File: src/rtl/reg_file_mp.sv
// reg_file_mp: multi-port register file for the pipelined CPU.
//   - NRD combinational core read ports (write-first forwarding) with busy flags
//   - two write ports (wr1 wins on an address collision)
//   - per-register busy scoreboard (set by busy_set_en, cleared by writes)
//   - combinational debug read port (dbg_addr/dbg_data)
//   - scan engine dumping one entry per cycle to the SDU
// Ports:
//   clk, rst                          clock, asynchronous active-high reset
//   rd_addr/rd_data/rd_busy           packed core read ports, port i at [i*W +: W]
//   wr0_*/wr1_*                       write ports
//   busy_set_en/busy_set_addr         scoreboard set request
//   dbg_addr/dbg_data                 SDU read port
//   scan_start/busy/valid/idx/data/done  scan engine control and output stream
module reg_file_mp #(
  parameter int DATA_W   = 32,
  parameter int DEPTH    = 32,
  parameter int ADDR_W   = $clog2(DEPTH),
  parameter int NRD      = 2,
  parameter bit ZERO_REG = 1'b1
) (
  input  logic                  clk,
  input  logic                  rst,
  input  logic [NRD*ADDR_W-1:0] rd_addr,
  output logic [NRD*DATA_W-1:0] rd_data,
  output logic [NRD-1:0]        rd_busy,
  input  logic                  wr0_en,
  input  logic [ADDR_W-1:0]     wr0_addr,
  input  logic [DATA_W-1:0]     wr0_data,
  input  logic                  wr1_en,
  input  logic [ADDR_W-1:0]     wr1_addr,
  input  logic [DATA_W-1:0]     wr1_data,
  input  logic                  busy_set_en,
  input  logic [ADDR_W-1:0]     busy_set_addr,
  input  logic [ADDR_W-1:0]     dbg_addr,
  output logic [DATA_W-1:0]     dbg_data,
  input  logic                  scan_start,
  output logic                  scan_busy,
  output logic                  scan_valid,
  output logic [ADDR_W-1:0]     scan_idx,
  output logic [DATA_W-1:0]     scan_data,
  output logic                  scan_done
);

  typedef enum logic [1:0] {
    S_IDLE,
    S_SCAN,
    S_DONE
  } scan_state_t;

  localparam logic [ADDR_W-1:0] LAST = ADDR_W'(DEPTH - 1);

  logic [DATA_W-1:0] rf [DEPTH];
  logic [DEPTH-1:0]  busy;
  logic              w0_ok;
  logic              w1_ok;

  scan_state_t       state;
  scan_state_t       state_next;
  logic [ADDR_W-1:0] k;
  logic [DATA_W-1:0] scan_v;

  // Writes to entry 0 are dropped entirely when it is hardwired to zero.
  assign w0_ok = wr0_en && !(ZERO_REG && (wr0_addr == '0));
  assign w1_ok = wr1_en && !(ZERO_REG && (wr1_addr == '0));

  function automatic logic hit(input logic ok, input logic [ADDR_W-1:0] wa,
                               input logic [ADDR_W-1:0] a);
    return ok && (wa == a);
  endfunction

  // Write-first effective value of entry a.
  function automatic logic [DATA_W-1:0] eff(
    input logic [ADDR_W-1:0] a,
    input logic [DATA_W-1:0] stored,
    input logic              h0,
    input logic              h1,
    input logic [DATA_W-1:0] d0,
    input logic [DATA_W-1:0] d1
  );
    if (ZERO_REG && (a == '0)) return '0;
    if (h1) return d1;
    if (h0) return d0;
    return stored;
  endfunction

  // Storage
  always_ff @(posedge clk or posedge rst) begin
    if (rst) begin
      for (int unsigned j = 0; j < DEPTH; j++) rf[j] <= '0;
    end else begin
      for (int unsigned j = 0; j < DEPTH; j++) begin
        if (hit(w1_ok, wr1_addr, ADDR_W'(j)))      rf[j] <= wr1_data;
        else if (hit(w0_ok, wr0_addr, ADDR_W'(j))) rf[j] <= wr0_data;
      end
    end
  end

  // Scoreboard: a set in the same cycle as a completing write wins, since it
  // marks a newly issued producer for that register.
  always_ff @(posedge clk or posedge rst) begin
    if (rst) begin
      busy <= '0;
    end else begin
      for (int unsigned j = 0; j < DEPTH; j++) begin
        if (busy_set_en && (busy_set_addr == ADDR_W'(j)) && !(ZERO_REG && (j == 0)))
          busy[j] <= 1'b1;
        else if (hit(w0_ok, wr0_addr, ADDR_W'(j)) || hit(w1_ok, wr1_addr, ADDR_W'(j)))
          busy[j] <= 1'b0;
      end
    end
  end

  // Core read ports: forwarded data is never reported busy.
  always_comb begin
    rd_data = '0;
    rd_busy = '0;
    for (int unsigned i = 0; i < NRD; i++) begin
      logic [ADDR_W-1:0] a;
      logic              h0;
      logic              h1;
      a  = rd_addr[i*ADDR_W +: ADDR_W];
      h0 = hit(w0_ok, wr0_addr, a);
      h1 = hit(w1_ok, wr1_addr, a);
      rd_data[i*DATA_W +: DATA_W] = eff(a, rf[a], h0, h1, wr0_data, wr1_data);
      rd_busy[i] = busy[a] && !h0 && !h1;
    end
  end

  assign dbg_data = eff(dbg_addr, rf[dbg_addr],
                        hit(w0_ok, wr0_addr, dbg_addr), hit(w1_ok, wr1_addr, dbg_addr),
                        wr0_data, wr1_data);

  assign scan_v = eff(k, rf[k], hit(w0_ok, wr0_addr, k), hit(w1_ok, wr1_addr, k),
                      wr0_data, wr1_data);

  // Scan FSM
  always_ff @(posedge clk or posedge rst) begin
    if (rst) state <= S_IDLE;
    else     state <= state_next;
  end

  always_comb begin
    state_next = state;
    case (state)
      S_IDLE:  if (scan_start) state_next = S_SCAN;
      S_SCAN:  if (k == LAST) state_next = S_DONE;
      S_DONE:  state_next = S_IDLE;
      default: state_next = S_IDLE;
    endcase
  end

  assign scan_busy = (state != S_IDLE);

  // Scan outputs are registered; idx/data hold their last value outside SCAN.
  always_ff @(posedge clk or posedge rst) begin
    if (rst) begin
      k          <= '0;
      scan_idx   <= '0;
      scan_data  <= '0;
      scan_valid <= 1'b0;
      scan_done  <= 1'b0;
    end else begin
      case (state)
        S_SCAN: begin
          scan_idx   <= k;
          scan_data  <= scan_v;
          scan_valid <= 1'b1;
          scan_done  <= 1'b0;
          k          <= (k == LAST) ? '0 : k + 1'b1;
        end
        S_DONE: begin
          scan_valid <= 1'b0;
          scan_done  <= 1'b1;
        end
        default: begin
          scan_valid <= 1'b0;
          scan_done  <= 1'b0;
          k          <= '0;
        end
      endcase
    end
  end

endmodule
File: config.mk
export PLATFORM = ihp-sg13g2
export DESIGN_NAME = reg_file_mp
export DESIGN_NICKNAME = d
export VERILOG_FILES = /design/src/rtl/reg_file_mp.sv
export SDC_FILE = /design/constraint.sdc
export NUM_CORES = 2
export LEC_CHECK = 0
export ABC_CLOCK_PERIOD_IN_PS = 52000
export BUFFER_PORTS_ARGS = -buffer_cell sg13g2_buf_2
export CAP_MARGIN = 10
export CORE_MARGIN = 22
export CORE_UTILIZATION = 44
export DETAILED_ROUTE_END_ITERATION = 10
export GPL_ROUTABILITY_DRIVEN = 0
export MAX_ROUTING_LAYER = Metal4
export PLACE_DENSITY = 0.63
export RECOVER_POWER = 50
export REMOVE_ABC_BUFFERS = 1
export SYNTH_ARGS = -nofsm -noshare
export SYNTH_HDL_FRONTEND = slang
export SYNTH_SLANG_ARGS = --single-unit
File: constraint.sdc
create_clock -name clk -period 52 [get_ports clk]
set_input_delay 5.2 -clock clk [delete_from_list [all_inputs] [get_ports clk]]
set_output_delay 5.2 -clock clk [all_outputs]
set_load 0.05 [all_outputs]
==> flow_metrics.py <==
metrics = {
    "die": {
        "io-pin-count": 238,
        "die-area_um2": 445000,
        "num_rows": 164,
        "tap-cell-count": 0,
        "coreArea_um2": 386000,
        "die_h_um": 667,
        "floorplan_die_width_um": 667,
        "start_util": 0.443,
    },
    "min_path": {
        "worst_hold_path.endpoint": "state[0]",
        "hold_path_depth": 1,
        "worstHoldPathType": "flip-flop to flip-flop",
        "hp-start": "state[1]",
    },
    "final_layout": {
        "num-nets-final": 10600,
        "stdcell_area_um2": 170000,
        "final_cell_count_no_fill": 10500,
        "layout_commonest_cell": "buf_1",
        "share_of_final_layout_standard_cells_stronger_than_drive_strength_1": 0.0407,
        "layout-area-overhead-vs-synth_pct": -0.622,
        "layout_common_cells": "buf_1 (1,766), a21oi_1 (1,488), dfrbpq_1 (1,069)",
        "post-route-util": 0.440,
    },
    "logic_synthesis": {
        "yosys.area.top_type": "dfrbpq_1",
        "post_synth_inst_count": 10600,
        "synth-warning-count": 1,
        "post_synth_instance_area_um2": 171000,
        "post_synth_main_area_contributors": "dfrbpq_1 (31%), mux4_1 (21%), a21oi_1 (7.9%), buf_1 (5.6%), o21ai_1 (5.2%)",
        "yosys.cell_types.count": 42,
        "postSynthAreaPerCell_um2": 16.1,
        "ys_seq_area_frac": 0.306,
        "synth.ff_latch_count": 1069,
        "synth_top_area_frac": 0.306,
        "synth_flop_cell": "dfrbpq_1",
    },
    "clock_network": {
        "cts.htree.levels": 5,
        "cts.reportedPaths.clkPinSlew_ps": 20,
        "holdBufCountCts": 0,
        "clock_latency_ps": 450,
        "cts.sinks": 1069,
        "clock-root-buffer": "buf_16",
        "tritoncts": "built",
        "cts_buffers": 183,
        "post-cts-setup-buffer-count": 0,
        "post_cts.resized_instances": 0,
        "cts_max_path_buffers": 4,
    },
    "critical_path": {
        "worst_r2r_endpoint": "scan_data[2]",
        "r2r_start": "k[0]",
        "worstSetupPathType": "input port to output port",
        "r2r.worst_path.cells": 14,
        "data_required_time_at_the_worst_endpoint_ps": 46800,
        "worst_setup_path_end_kind": "output port",
        "critical_path.max_fanout": 8,
        "crit_path_start_kind": "input port",
        "cp_data_arrival_time_ps": 9260,
        "regToRegSetupSlack_ps": 47470,
    },
    "route": {
        "drt-pass1-iter-count": 6,
        "detail_route.iter0.violations": 9392,
        "final_antenna_net_count": 0,
        "vias": 88700,
        "drt_drc_violations_left": 0,
        "post_drt_via_cell_ratio": 8.46,
        "wire_per_inst_um": 54.1,
        "wirelength_um": 568000,
    },
    "power": {
        "power_switching_w": 0.00109,
        "part_of_the_power_in_registers": 0.445,
        "clockPowerShare": 0.232,
        "sw_frac_of_total": 0.302,
        "irDropWorstVdd_v": 0.000545,
        "power_share_of_the_combinational_group": 0.323,
        "power-per-cell-area_nw_per_um2": 21.2,
        "leakagePower_nw": 14500,
        "cellInternalPower_w": 0.00250,
    },
    "placement": {
        "placed_cell_area_um2": 162000,
        "post-dp-hpwl_um": 449000,
        "placed_cells": 10300,
        "port-buffer-count": 237,
    },
    "sta": {
        "slew_viol_final": 0,
        "grt_setup_unrepaired": "false",
        "max_slew_margin": 0.183,
        "min_clock_period_post_route_ps": 14460,
        "finalSetupViolations": 0,
        "layout_worst_path_cycle_share": 0.278,
        "report.final.hold_viol_count": 0,
        "timing.clock.skew_ps": 17.9,
        "fanout_violations": 3,
        "finalSetupTns_ps": 0,
        "max_freq_mhz": 69.2,
        "worst-slew-pin-transition_ps": 2050,
    },
    "run_status": {
        "violations": "max-fanout violations",
        "outcome": "finished, violations left",
    },
    "global_routing": {
        "grt_max_degree": 17,
        "grt.overflow.total": 0,
        "first_global_vias": 81300,
        "antenna_found_initial": 7,
        "grt_first_pass_wirelength_um": 778000,
        "grtUsageTotal": 0.217,
    },
    "flow_run": {
        "max-cap-violations": 0,
    },
}
synth_stat cells, types with 27 or more instances:
cell and instances:
a21oi_1 1481, buf_1 1322, dfrbpq_1 1069, o21ai_1 989, nor2b_1 976, nand2_1 958, mux4_1 940, nor2_1 543
buf_4 355, buf_2 337, mux2_1 261, buf_8 250, a22oi_1 202, nand3_1 182, nand2b_1 176, and2_1 102
a221oi_1 100, inv_1 64, nor3_1 55, or4_1 32, xnor2_1 27
power groups by stage:
stage / Combinational (W) / Sequential [W] / Clock [W]
6_report: 0.00117 / 0.00160 / 0.000837
5_1_grt: 0.00122 / 0.00162 / 0.000846
4_1_cts: 0.00114 / 0.00159 / 0.000813
3_5_place_dp: 0.00114 / 0.00160 / 0
3_3_place_gp: 0.00112 / 0.00159 / 0
2_1_floorplan: 0.00110 / 0.00167 / 0
critical path, cell delays in order:
cell	delay, ps
buf_2	180
buf_1	370
buf_1	360
buf_1	400
buf_1	400
buf_1	380
buf_1	310
buf_1	300
buf_1	320
mux4_1	300
mux4_1	200
a21oi_1	150
o21ai_1	150
buf_2	200
logic make-up (layout without fill, tap and decap cells):
family / Yosys count / count (layout) / share of synthesized area
multiplexers: 1201 / 1201 / 0.237
AO/OA/AOI/OAI: 2799 / 2799 / 0.154
other: 0 / 11 / 0
AND/OR/NAND/NOR: 3154 / 3154 / 0.155
flip-flops: 1069 / 1069 / 0.306
buffers and inverters: 2346 / 2221 / 0.144
XOR/XNOR: 40 / 40 / 0.00340
worst max path at each step:
stage / from / endpoint / slack [ps] / depth (start not counted)
5_1_grt: dbg_addr[0] / dbg_data[10] / 37420 / 14
2_1_floorplan: rst / busy[10] / 28700 / 1
6_report: dbg_addr[0] / dbg_data[10] / 37540 / 14
4_1_cts: dbg_addr[0] / dbg_data[10] / 37650 / 14
3_3_place_gp: dbg_addr[0] / dbg_data[22] / 37750 / 14
3_5_place_dp: dbg_addr[0] / dbg_data[10] / 37640 / 14
sequential cells by signal, indices dropped and copies added, names as in the netlist:
register	cells
scan_valid	1
k	5
scan_data	32
rf	992
state	2
scan_idx	5
busy	31
scan_done	1
layer usage:
metal	GRT usage	vias up	routed length [um]
Metal1	-	38300	-
Metal2	0.356	43700	242000
Metal3	0.263	6742	264000
Metal4	0.0206	0	62200
Metal5	-	-	0
final cells by class:
cell class              instances  area [um^2]
flip-flops and latches       1069        52400
multi-input cells            7194        93900
inverters                      72          414
fillers                     23000       216000
clock buffers                 190         8600
repair buffers               1959        14600
diodes                         11         59.9
metrics by stage:
step / setup WS [ps] / power [W] / hold slack (ps)
final: 37540 / 0.00361 / 275
after global routing: 37420 / 0.00369 / 292
after CTS: 37650 / 0.00355 / 279
after detailed placement: 37640 / 0.00273 / 273
after global placement: 37750 / 0.00271 / 263
after floorplan: 28700 / 0.00278 / 248
Note: power is estimated with default switching activity, not from simulation.
